==> src/rtl/bilinear_coord_gen.sv <==
// bilinear_coord_gen: walks the destination raster in Q12.16 source space.
// For each destination pixel it issues the two source column addresses to
// the line buffer and delays the bilinear weights by the line-buffer read
// latency, so the interpolator sees weights and pixels on the same cycle.
module bilinear_coord_gen #(
    parameter int SRC_W  = 640,
    parameter int SRC_H  = 480,
    parameter int DST_W  = 320,
    parameter int DST_H  = 240,
    parameter int RD_LAT = 2
) (
    input  logic        vin_clk,
    input  logic        rst,
    input  logic        frame_sync_n,
    input  logic        frame_start,
    input  logic [27:0] x_step,
    input  logic [27:0] y_step,
    input  logic        line_ready,
    output logic [11:0] req_row,
    output logic        rd_en,
    output logic [11:0] rd_addr_x0,
    output logic [11:0] rd_addr_x1,
    output logic        coo_valid,
    output logic [16:0] coefficient1,
    output logic [16:0] coefficient2,
    output logic [16:0] coefficient3,
    output logic [16:0] coefficient4,
    output logic        busy,
    output logic        frame_done
);

    localparam logic [11:0] SRC_W_M1 = 12'(SRC_W - 1);
    localparam logic [11:0] SRC_H_M1 = 12'(SRC_H - 1);
    localparam logic [11:0] DST_W_C  = 12'(DST_W);
    localparam logic [11:0] DST_W_M1 = 12'(DST_W - 1);
    localparam logic [11:0] DST_H_M1 = 12'(DST_H - 1);
    localparam logic [16:0] ONE      = 17'h10000;

    typedef enum logic [1:0] {IDLE, WAIT_LINE, RUN, ROW_END} state_t;

    // One entry of the weight delay line.
    typedef struct packed {
        logic        vld;
        logic [16:0] c1;
        logic [16:0] c2;
        logic [16:0] c3;
        logic [16:0] c4;
        logic        last;
    } wt_t;

    state_t      state;
    logic [27:0] xs, ys, x_acc, y_acc;
    logic [11:0] ox, oy;
    logic        kill, issue, x_clamp, y_clamp;
    logic [11:0] x_int, x0, x1;
    logic [15:0] fx, fy;
    wt_t         iss_wt;
    wt_t         wt_pipe [RD_LAT:0];

    // Integer row clamped into the source image.
    function automatic logic [11:0] clamp_row(input logic [27:0] acc);
        return (acc[27:16] > SRC_H_M1) ? SRC_H_M1 : acc[27:16];
    endfunction

    assign kill = rst || !frame_sync_n;
    assign busy = (state != IDLE);

    // Issue-cycle address and weight math; the first pixel of a row is
    // issued on the same edge that leaves WAIT_LINE so rd_en stays registered.
    always_comb begin
        issue   = ((state == WAIT_LINE) && line_ready) ||
                  ((state == RUN) && (ox != DST_W_C));
        x_int   = x_acc[27:16];
        x_clamp = (x_int > SRC_W_M1);
        x0      = x_clamp ? SRC_W_M1 : x_int;
        x1      = (x0 == SRC_W_M1) ? SRC_W_M1 : x0 + 12'd1;
        fx      = x_clamp ? 16'd0 : x_acc[15:0];
        y_clamp = (y_acc[27:16] > SRC_H_M1);
        fy      = y_clamp ? 16'd0 : y_acc[15:0];
        iss_wt.vld  = issue;
        iss_wt.c1   = ONE - {1'b0, fx};
        iss_wt.c2   = {1'b0, fx};
        iss_wt.c3   = ONE - {1'b0, fy};
        iss_wt.c4   = {1'b0, fy};
        iss_wt.last = issue && (ox == DST_W_M1) && (oy == DST_H_M1);
    end

    // Frame FSM, accumulators and registered read-address outputs.
    always_ff @(posedge vin_clk) begin
        if (kill) begin
            state      <= IDLE;
            xs         <= '0;
            ys         <= '0;
            x_acc      <= '0;
            y_acc      <= '0;
            ox         <= '0;
            oy         <= '0;
            req_row    <= '0;
            rd_en      <= 1'b0;
            rd_addr_x0 <= '0;
            rd_addr_x1 <= '0;
        end else begin
            case (state)
                IDLE: if (frame_start) begin
                    xs      <= x_step;
                    ys      <= y_step;
                    x_acc   <= '0;
                    y_acc   <= '0;
                    ox      <= '0;
                    oy      <= '0;
                    req_row <= '0;
                    state   <= WAIT_LINE;
                end
                WAIT_LINE: if (line_ready) state <= RUN;
                RUN: if (ox == DST_W_C) state <= ROW_END;
                ROW_END: begin
                    y_acc <= y_acc + ys;
                    oy    <= oy + 12'd1;
                    x_acc <= '0;
                    ox    <= '0;
                    if (oy == DST_H_M1) begin
                        state <= IDLE;
                    end else begin
                        state   <= WAIT_LINE;
                        req_row <= clamp_row(y_acc + ys);
                    end
                end
                default: state <= IDLE;
            endcase
            rd_en <= issue;
            if (issue) begin
                x_acc      <= x_acc + xs;
                ox         <= ox + 12'd1;
                rd_addr_x0 <= x0;
                rd_addr_x1 <= x1;
            end
        end
    end

    // Weight delay line: stage 0 lines up with rd_en, stage RD_LAT with the data.
    always_ff @(posedge vin_clk) begin
        if (kill) begin
            for (int i = 0; i <= RD_LAT; i++) wt_pipe[i] <= '0;
        end else begin
            wt_pipe[0] <= issue ? iss_wt : '0;
            for (int i = 1; i <= RD_LAT; i++) wt_pipe[i] <= wt_pipe[i-1];
        end
    end

    assign coo_valid    = wt_pipe[RD_LAT].vld;
    assign coefficient1 = wt_pipe[RD_LAT].c1;
    assign coefficient2 = wt_pipe[RD_LAT].c2;
    assign coefficient3 = wt_pipe[RD_LAT].c3;
    assign coefficient4 = wt_pipe[RD_LAT].c4;
    assign frame_done   = wt_pipe[RD_LAT].last;

endmodule

==> config.mk <==
export PLATFORM = asap7
export DESIGN_NAME = bilinear_coord_gen
export DESIGN_NICKNAME = d
export VERILOG_FILES = /design/src/rtl/bilinear_coord_gen.sv
export SDC_FILE = /design/constraint.sdc
export NUM_CORES = 1
export LEC_CHECK = 0
export ABC_AREA = 1
export BUFFER_PORTS_ARGS = -buffer_cell BUFx2_ASAP7_75t_R
export CORE_ASPECT_RATIO = 0.7
export CORE_MARGIN = 1
export CORE_UTILIZATION = 25
export CORNER = TC
export CTS_BUF_LIST = BUFx8_ASAP7_75t_R
export DETAILED_ROUTE_END_ITERATION = 6
export PLACE_DENSITY_LB_ADDON = 0.2
export SETUP_SLACK_MARGIN = 50.0
export SYNTH_ARGS = -nofsm -noshare
export SYNTH_HDL_FRONTEND = slang
export SYNTH_SLANG_ARGS = --single-unit
==> constraint.sdc <==
# times in ps, capacitances in fF
create_clock -name vin_clk -period 410 [get_ports vin_clk]
set_clock_uncertainty 5 [all_clocks]
set_input_delay 0 -clock vin_clk [delete_from_list [all_inputs] [get_ports vin_clk]]
set_output_delay 0 -clock vin_clk [all_outputs]
set_load 10 [all_outputs]
==> results of run 1 <==
[metrics by stage]
step / util (%) / hold WS (ps) / setup slack [ps]
floorplan: - / 5.84 / 51.5
global placement: 26.5 / 22.6 / 12.7
detailed placement: 26.5 / 22.7 / 7.56
CTS: 30.5 / 0.303 / 43.5
global route: 31.1 / 2.27 / 32.5
finish: 31.1 / 7.50 / 45.4
[worst max-delay path: stages, from the launching register on]
cell and delay (ps):
DFFHQNx2 70, BUFx3 25, NOR2x1 15, OAI21x1 27, OAI21x1 30, AOI21x1 30, BUFx3 24, NOR2x1 10
AO21x1 27, XOR2x2 30, NOR2x1 18, NOR2x1 18, AOI21x1 14
[report_power, final]
part,switching [mW],leakage [nW],internal [mW],total [mW]
Sequential,0.0112,81.0,1.07,1.08
Clock,0.400,15.8,0.516,0.916
Combinational,0.113,230,0.0965,0.210
Total,0.524,327,1.68,2.21
[per-layer routing]
metal	up-vias	track usage [%]	wire length, um
M3	700	11.5	2780
M7	-	0	0
M2	10300	16.6	3100
M6	0	0	0
M4	181	1.62	411
M1	7853	-	-
M5	0	1.29	190
[repair_timing]
action | CTS | global route
setup buffers | 95 | 46
endpoints found under the setup margin | 40 | 55
gates cloned | 1 | 0
hold buffers | 288 | 0
gates resized for setup | 52 | 28
pin swaps | 67 | 70
endpoints found under the hold margin | 61 | 0
[cell families after synthesis]
family | after synthesis | synth area share, %
and+or+nand+nor | 758 | 25.9
buffers and inverters | 486 | 9.95
AOI/OAI and AO/OA | 466 | 19.2
DFF | 365 | 39.2
xor gates and xnor gates | 95 | 5.61
adders and majority gates | 3 | 0.199
other | 1 | 0.0161
[registers in the layout, indices dropped and copies added, names as in the netlist, 12 cells and up]
signal   cells
ox          12
oy          12
wt_pipe    198
x_acc       28
xs          28
y_acc       28
ys          28
[worst max path at each step]
stage	to	slack, ps	startpoint	cells after the start
global placement	wt_pipe[0][66]$_SDFF_PP0_	13	x_acc[27]$_SDFFE_PP0P_	13
global route	req_row[1]$_SDFFE_PP0P_	33	y_acc[8]$_SDFFE_PP0P_	13
detailed placement	wt_pipe[0][66]$_SDFF_PP0_	8	x_acc[27]$_SDFFE_PP0P_	13
finish	req_row[1]$_SDFFE_PP0P_	45	y_acc[8]$_SDFFE_PP0P_	12
CTS	req_row[1]$_SDFFE_PP0P_	43	y_acc[13]$_SDFFE_PP0P_	13
floorplan	req_row[2]$_SDFFE_PP0P_	51	y_acc[0]$_SDFFE_PP0P_	14
[cell usage in the layout (no fill, tap or decap), types with 10 or more instances in the layout]
cell | Yosys | layout
BUFx6f | 2 | 14
AO21x1 | 89 | 85
XOR2x2 | 52 | 52
NOR2x2 | 17 | 36
BUFx8 | 0 | 61
OR3x1 | 30 | 30
AND4x1 | 10 | 10
NOR2x1 | 307 | 289
NAND2x2 | 9 | 24
XNOR2x2 | 43 | 43
DFFHQNx2 | 0 | 17
BUFx3 | 15 | 192
OAI22x1 | 13 | 13
INVx1 | 302 | 296
AO32x1 | 18 | 18
DFFHQNx1 | 365 | 348
OA21x2 | 48 | 48
AOI21x1 | 121 | 121
NAND2x1 | 204 | 189
AND3x1 | 48 | 47
AO22x1 | 11 | 11
OAI21x1 | 87 | 87
OA211x2 | 66 | 66
NAND3x1 | 14 | 12
BUFx2 | 158 | 447
INVx2 | 6 | 21
AND2x2 | 100 | 94
[final cells by class]
| cell class | instances | area, um^2 | area share, % |
|---|---|---|---|
| clock inverter | 19 | 1.43 | 0.429 |
| tap | 253 | 7.38 | 2.21 |
| inverter | 308 | 13.8 | 4.15 |
| tie | 9 | 0.394 | 0.118 |
| sequential | 365 | 107 | 32.0 |
| clock buffer | 61 | 10.7 | 3.20 |
| multi-input combinational | 1323 | 141 | 42.3 |
| timing repair buffer | 656 | 51.9 | 15.6 |
==> impl_metrics.py, run 1 <==
metrics = {
    "floorplanning": {
        "fp-row-count": 101,
        "dieHeight_um": 29.6,
        "die_area_um2": 1220,
        "fp.dieW_um": 41.4,
        "fp.coreArea_um2": 1070,
        "io_pins": 169,
        "start_util_pct": 25.3,
    },
    "final_layout": {
        "layout-drive-gt1-share_pct": 42.2,
        "diodes": 0,
        "layout.cells.non_filler": 2994,
        "design_area_um2": 333,
        "area_delta_synth_final_pct": 22.7,
        "fill_cells": 5066,
        "nets": 2771,
    },
    "synth": {
        "ys_warn_count": 2,
        "netlist_top_cells_count": "DFFHQNx1 (365), NOR2x1 (307), INVx1 (302)",
        "synth_cell_types": 43,
        "synth_top_area_cell": "DFFHQNx1",
        "synth_top_area_share_pct": 39.2,
        "synth_most_common_cell": "DFFHQNx1",
        "ys_async_sr_fraction_pct": 0,
        "yosysSeqAreaShare_pct": 39.2,
        "synth_area_leaders": "DFFHQNx1 (39%), NOR2x1 (9.9%), NAND2x1 (6.6%)",
        "syn_area_um2": 272,
        "avgSynthCellArea_um2": 0.125,
        "synth_ff_type": "DFFHQNx1",
        "postSynthCellCount": 2174,
        "synth-seq-cells": 365,
    },
    "hold_path": {
        "worstHoldStart": "y_step[6]",
        "hold_end": "ys[6]$_SDFFE_PP0P_",
        "hp-class": "in2reg",
        "min_path_cells": 6,
    },
    "place": {
        "gp_congestion": 0.571,
        "post-dp-hpwl_um": 4800,
        "placed_area_um2": 284,
        "port-buffer-count": 159,
        "dpl.cell_count": 2484,
    },
    "cts": {
        "cts_sinks": 365,
        "cts_buffer_depth": 3,
        "insertion_delay_ps": 91,
        "numCtsBuffers": 45,
        "cts_tree": "built",
        "cts-root-buf": "BUFx8",
        "clkTransAtPathRegs_ps": 16,
        "htree_levels": 2,
    },
    "drt": {
        "wl_per_cell_um": 2.16,
        "wl_um": 6480,
        "drc": 0,
        "vias": 19000,
        "dr.pass1.iters": 4,
        "antenna_left": 0,
        "viasPerCell": 6.34,
        "drt_iter0_markers": 341,
    },
    "sta": {
        "clock.fmax_mhz": 2740,
        "worstMarginPinSlew_ps": 214,
        "period_minus_slack_ps": 365,
        "finalSetupViolCount": 0,
        "hold_viol": 0,
        "rsz0062_at_grt": "true",
        "maxSlewHeadroom_pct": 33.3,
        "slew_violations": 0,
        "tns_ps": 0,
        "period_share_pct": 88.9,
    },
    "power_and_ir_drop": {
        "finalPower_mw": 2.21,
        "p_leak_nw": 327,
        "powerDensity_nw_per_um2": 6620,
        "vdd_drop_max_mv": 2.84,
    },
    "global_routing": {
        "first_global_vias": 18100,
        "grt_pass1_wl_um": 9790,
        "gr-total-overflow": 0,
        "grtUsageTotal_pct": 6.33,
        "grt_start_max_net_pins": 110,
    },
    "outcome": {
        "status": "finished, final reports clean",
    },
    "worst_setup_path": {
        "critPathLaunchType": "flip-flop",
        "critical_path_class": "reg2reg",
        "critPathMaxFanout": 6,
        "worstPathRequired_ps": 477,
        "endpoint_kind": "flip-flop",
        "reg2reg_from": "y_acc[8]$_SDFFE_PP0P_",
        "r2r-end": "req_row[1]$_SDFFE_PP0P_",
        "r2r_cells": 12,
        "critical_path_arrival_ps": 432,
        "reg2reg_setup_slack_ps": 45,
    },
    "flow_run": {
        "maxCapViolCount": 0,
    },
}
(Power assumes the default switching activity.)
==> run 2, diff against run 1 <==
Settings changed: PLACE_DENSITY_LB_ADDON 0.2 to unset, RECOVER_POWER set to 50.
==> run 2 against run 1 <==
  * The flow now finishes with violations (slew limit)
  * Global-route usage down 0.35 points
  * First-iteration DRC count down 35%
  * Final area fell by 1.8%
  * Combinational power decreased by 2%
  * Worst setup slack worse by 8.2 ps
  * Maximum frequency down 2.2%
  * Critical endpoint is now ys[20]$_SDFFE_PP0P_
==> impl_metrics.py, run 2 (synthesis results as in run 1) <==
metrics = {
    "outcome": {
        "status": "complete, but fails checks",
        "violations": "slew limit",
    },
    "final_layout": {
        "multi_input_area_um2": 141,
        "fin_util_pct": 30.5,
        "design_area_um2": 327,
        "layout_common_cells": "BUFx2 (444), DFFHQNx1 (346), INVx1 (303)",
        "nets": 2714,
        "layout-drive-gt1-share_pct": 40.6,
        "largest_reg_flops": 198,
        "regMostFlops": "wt_pipe",
        "area_delta_synth_final_pct": 20.5,
        "fill_cells": 4877,
        "regArea_um2": 107,
        "final_common_cell": "BUFx2",
        "diodes": 0,
        "layout.cells.non_filler": 2937,
    },
    "floorplanning": {
        "dieHeight_um": 29.6,
        "fp.dieW_um": 41.4,
        "fp-row-count": 101,
        "fp.coreArea_um2": 1070,
        "io_pins": 169,
        "start_util_pct": 25.3,
        "die_area_um2": 1220,
    },
    "cts": {
        "cts_sinks": 365,
        "cts_tree": "built",
        "htree_levels": 2,
        "cts_buffer_depth": 3,
        "clkTransAtPathRegs_ps": 15,
        "numCtsBuffers": 46,
        "cts-root-buf": "BUFx8",
        "insertion_delay_ps": 89,
    },
    "global_routing": {
        "gr-total-overflow": 0,
        "grtUsageTotal_pct": 5.97,
        "grt_start_max_net_pins": 110,
        "first_global_vias": 17300,
        "grt_pass1_wl_um": 9300,
    },
    "sta": {
        "tns_ps": 0,
        "worstMarginPinSlew_ps": 427,
        "finalSetupViolCount": 0,
        "slew_violations": 65,
        "hold_viol": 0,
        "rsz0062_at_grt": "true",
        "hold_slack_ps": 7.38,
        "clock.fmax_mhz": 2680,
        "maxSlewHeadroom_pct": -33.4,
        "setup_slack_ps": 37.2,
        "period_minus_slack_ps": 373,
        "period_share_pct": 90.9,
    },
    "drt": {
        "drc": 0,
        "drt_iter0_markers": 220,
        "antenna_left": 0,
        "wl_per_cell_um": 2.10,
        "viasPerCell": 6.45,
        "dr.pass1.iters": 4,
        "wl_um": 6170,
        "vias": 18900,
    },
    "worst_setup_path": {
        "critPathMaxFanout": 46,
        "critical_path_class": "reg2reg",
        "critPathLaunchType": "flip-flop",
        "worstPathRequired_ps": 488,
        "endpoint_kind": "flip-flop",
        "reg2reg_setup_slack_ps": 37,
        "critical_path_arrival_ps": 450,
    },
    "place": {
        "port-buffer-count": 159,
        "gp_congestion": 0.582,
        "placed_area_um2": 283,
        "dpl.cell_count": 2473,
        "post-dp-hpwl_um": 4520,
        "place_ws_ps": 12.5,
    },
    "power_and_ir_drop": {
        "finalPower_mw": 2.15,
        "powerDensity_nw_per_um2": 6560,
        "vdd_drop_max_mv": 2.97,
        "p_leak_nw": 315,
    },
    "flow_run": {
        "maxCapViolCount": 0,
    },
    "hold_path": {
        "hp-class": "in2reg",
    },
}
## run 2: cell types whose count changed in the layout (fill, tap and decap cells not counted), sizes merged
cell,previous run,this run
BUF,717,652
INV,326,334
## run 2: what timing repair did
item / in CTS / in global routing
pin swaps: 46 / 60
hold buffers: 284 / 0
setup endpoints to repair: 39 / 57
endpoints found under the hold margin: 75 / 0
resized for setup: 49 / 26
setup buffers: 67 / 31
cloned: 1 / 0
## run 2: final timing paths
kind | depth (start not counted) | from | end
min | 6 | x_step[23] | xs[23]$_SDFFE_PP0P_
max | 7 | state[1]$_SDFFE_PP0P_ | ys[20]$_SDFFE_PP0P_
max reg2reg | 7 | state[1]$_SDFFE_PP0P_ | ys[20]$_SDFFE_PP0P_
min reg2reg | 1 | wt_pipe[0][115]$_SDFF_PP0_ | wt_pipe[0][185]$_SDFF_PP0_
## run 2: worst max-delay path, stage by stage (launching register included)
cell,delay (ps)
DFFHQNx1,73
NAND2x2,30
NOR2x2,27
INVx1,60
BUFx6f,46
NAND2x1,17
OA211x2,40
BUFx2,22
## run 2: layer usage
layer,vias to the layer above,wire [um],GRT usage [%]
M1,7739,-,-
M5,0,192,1.24
M7,-,0,0
M3,785,2570,10.5
M4,191,477,1.58
M2,10200,2930,16.0
M6,0,0,0
## run 2: final cells by class
cell class | instances | share of cell area, %
clock buffer | 54 | 2.89
clock inverter | 27 | 0.566
tap | 253 | 2.25
timing repair buffer | 598 | 14.4
multi-input combinational | 1323 | 43.0
tie | 9 | 0.120
sequential | 365 | 32.6
inverter | 308 | 4.20
## run 2: power breakdown
group / switching (mW) / internal [mW] / leakage [nW]
registers: 0.0112 / 1.07 / 81.1
logic: 0.111 / 0.0944 / 219
clock network: 0.398 / 0.463 / 14.4
total: 0.519 / 1.63 / 315
==> run 3, diff against run 2 <==
Settings changed: CELL_PAD_IN_SITES_DETAIL_PLACEMENT set to 1, CELL_PAD_IN_SITES_GLOBAL_PLACEMENT set to 1, PLACE_DENSITY_LB_ADDON set to 0.1.
==> run 3 against run 2 <==
  * The run still ends with slew limit unresolved
  * Via count grew 0.16%
  * Utilization grew 0.56 points
  * Clock power grew 2%
  * Sequential cell count is the same
  * Die area is the same
  * Wire length grew 15%
  * Clock-buffer cell count grew 1
  * Non-clock buffer count grew 70
  * Critical path type is now in2reg
  * Critical endpoint is now wt_pipe[0][101]$_SDFF_PP0_
  * Largest cell class unchanged
==> impl_metrics.py, run 3 (synthesis results as in run 1) <==
metrics = {
    "floorplanning": {
        "fp-row-count": 101,
        "io_pins": 169,
        "fp.dieW_um": 41.4,
        "die_area_um2": 1220,
        "dieHeight_um": 29.6,
        "fp.coreArea_um2": 1070,
        "start_util_pct": 25.3,
    },
    "cts": {
        "cts_sinks": 365,
        "cts_buffer_depth": 3,
        "numCtsBuffers": 46,
        "htree_levels": 2,
        "cts_tree": "built",
        "insertion_delay_ps": 89,
        "clkTransAtPathRegs_ps": 16,
        "cts-root-buf": "BUFx8",
    },
    "global_routing": {
        "busiest_layer": "M2",
        "grt_pass1_wl_um": 10500,
        "grt_use_m3_pct": 12.3,
        "m2_usage_pct": 18.7,
        "grtUsageTotal_pct": 6.91,
        "use_m4_pct": 1.50,
        "grt_start_max_net_pins": 115,
        "first_global_vias": 18500,
        "gr-total-overflow": 0,
    },
    "power_and_ir_drop": {
        "vdd_drop_max_mv": 2.23,
        "swShare_pct": 24.4,
        "seq_power_share_pct": 49.8,
        "p_switching_mw": 0.531,
        "powerDensity_nw_per_um2": 6520,
        "p_comb_share_pct": 10.0,
        "p_leak_nw": 325,
        "clockPowerShare_pct": 40.2,
        "p_int_mw": 1.64,
    },
    "outcome": {
        "violations": "slew limit",
        "status": "complete, but fails checks",
    },
    "drt": {
        "wl_um": 7110,
        "wl_per_cell_um": 2.36,
        "dr.pass1.iters": 4,
        "viasPerCell": 6.30,
        "antenna_left": 0,
        "drc": 0,
        "vias": 19000,
        "drt_iter0_markers": 262,
    },
    "place": {
        "dpl.cell_count": 2491,
        "port-buffer-count": 159,
        "gp_congestion": 0.552,
        "post-dp-hpwl_um": 5160,
    },
    "worst_setup_path": {
        "critical_path_arrival_ps": 447,
        "crit_chain": "BUFx2, BUFx2, BUFx2, NOR2x1, BUFx2, INVx1, BUFx2, BUFx24, NOR2x1",
        "critPathMaxFanout": 69,
        "critPathLaunchType": "input port",
        "cp.buffers_inverters": 7,
        "reg2reg_from": "ys[12]$_SDFFE_PP0P_",
        "r2r-end": "req_row[5]$_SDFFE_PP0P_",
        "crit_family": "buffers and inverters",
        "worstPathRequired_ps": 482,
        "endpoint_kind": "flip-flop",
        "critical_path_class": "in2reg",
        "worst_path_max_delay_cell": "BUFx2",
        "critical-path-max-stage-delay_ps": 114,
        "cpMostUsedCell": "BUFx2",
        "critical_path_depth": 9,
        "reg2reg_setup_slack_ps": 38,
        "cp-endpoint": "wt_pipe[0][101]$_SDFF_PP0_",
        "r2r_cells": 14,
        "crit_start": "rst",
    },
    "sta": {
        "worstMarginPinSlew_ps": 320,
        "finalSetupViolCount": 0,
        "period_minus_slack_ps": 375,
        "slew_violations": 3,
        "hold_viol": 0,
        "hold_slack_ps": 13.9,
        "maxSlewHeadroom_pct": -0.00698,
        "clock.fmax_mhz": 2670,
        "rsz0062_at_grt": "true",
        "period_share_pct": 91.5,
        "tns_ps": 0,
    },
    "final_layout": {
        "layout.cells.non_filler": 3008,
        "final_common_cell": "BUFx2",
        "diodes": 0,
        "area_delta_synth_final_pct": 22.7,
        "largest_reg_flops": 198,
        "layout_common_cells": "BUFx2 (454), DFFHQNx1 (346), INVx1 (304)",
        "nets": 2784,
        "regMostFlops": "wt_pipe",
        "layout-drive-gt1-share_pct": 42.3,
    },
    "hold_path": {
        "hp-class": "in2reg",
    },
    "flow_run": {
        "maxCapViolCount": 0,
    },
}
run 3: cell count changes in the layout (fill, tap and decap cells not counted), sizes merged:
cell	delta
BUF	+71
CKINVDC	-1
INV	+1
run 3: worst reg2reg max path: stages, from the launching register on:
cell	delay, ps
DFFHQNx1	64
BUFx3	31
NOR2x2	14
BUFx3	19
OAI21x1	17
OAI21x1	25
AOI21x1	22
OAI21x1	23
AOI21x1	25
BUFx3	23
XNOR2x2	35
NOR2x1	13
NAND2x1	12
NAND3x1	19
AOI21x1	13
run 3: worst min-delay path by stage:
stage                     startpoint                    end  cells past startpoint
after detailed placement  y_step[15]    ys[15]$_SDFFE_PP0P_                      2
after CTS                 line_ready  state[1]$_SDFFE_PP0P_                      6
final                      x_step[3]     xs[3]$_SDFFE_PP0P_                      7
after global placement    y_step[15]    ys[15]$_SDFFE_PP0P_                      2
after global routing      y_step[26]    ys[26]$_SDFFE_PP0P_                      7
after floorplan           x_step[13]    xs[13]$_SDFFE_PP0P_                      1
run 3: stage by stage:
stage                     total power [mW]  util [%]  worst slack [ps]  cell area [um^2]
after CTS                             2.19      30.2              35.4               325
after detailed placement              1.27      26.5              5.78               285
final                                 2.17      31.0              34.8               333
after global placement                1.27      26.5              9.90               285
after global routing                  2.25      31.0              27.5               333
after floorplan                       1.24         -              51.5               272
run 3: repair_timing:
item,4_1_cts,5_1_grt
cloned,1,0
setup buffers,60,80
hold buffers,292,1
endpoints found under the hold margin,76,1
endpoints found under the setup margin,49,46
resized for setup,44,36
pin swaps,54,82
run 3: area by class of cell:
| class | count | area, um^2 |
|---|---|---|
| timing repair buffer | 668 | 53.2 |
| sequential | 365 | 107 |
| tie | 9 | 0.394 |
| clock inverter | 27 | 1.53 |
| fill | 6072 | 740 |
| inverter | 308 | 13.8 |
| multi-input combinational | 1323 | 141 |
| tap | 253 | 7.38 |
| clock buffer | 55 | 9.62 |
run 3: power by group through the flow:
stage               sequential, mW  clock (mW)  combinational (mW)
floorplan                     1.11           0               0.128
global placement              1.12           0               0.156
detailed placement            1.12           0               0.157
CTS                           1.08       0.900               0.209
global route                  1.08       0.942               0.229
finish                        1.08       0.873               0.217
run 3: per-layer routing:
metal,wire [um],part of all wire (%)
M7,0,0
M6,0,0
M5,202,2.8
M4,324,4.6
M3,2960,42
M2,3620,51
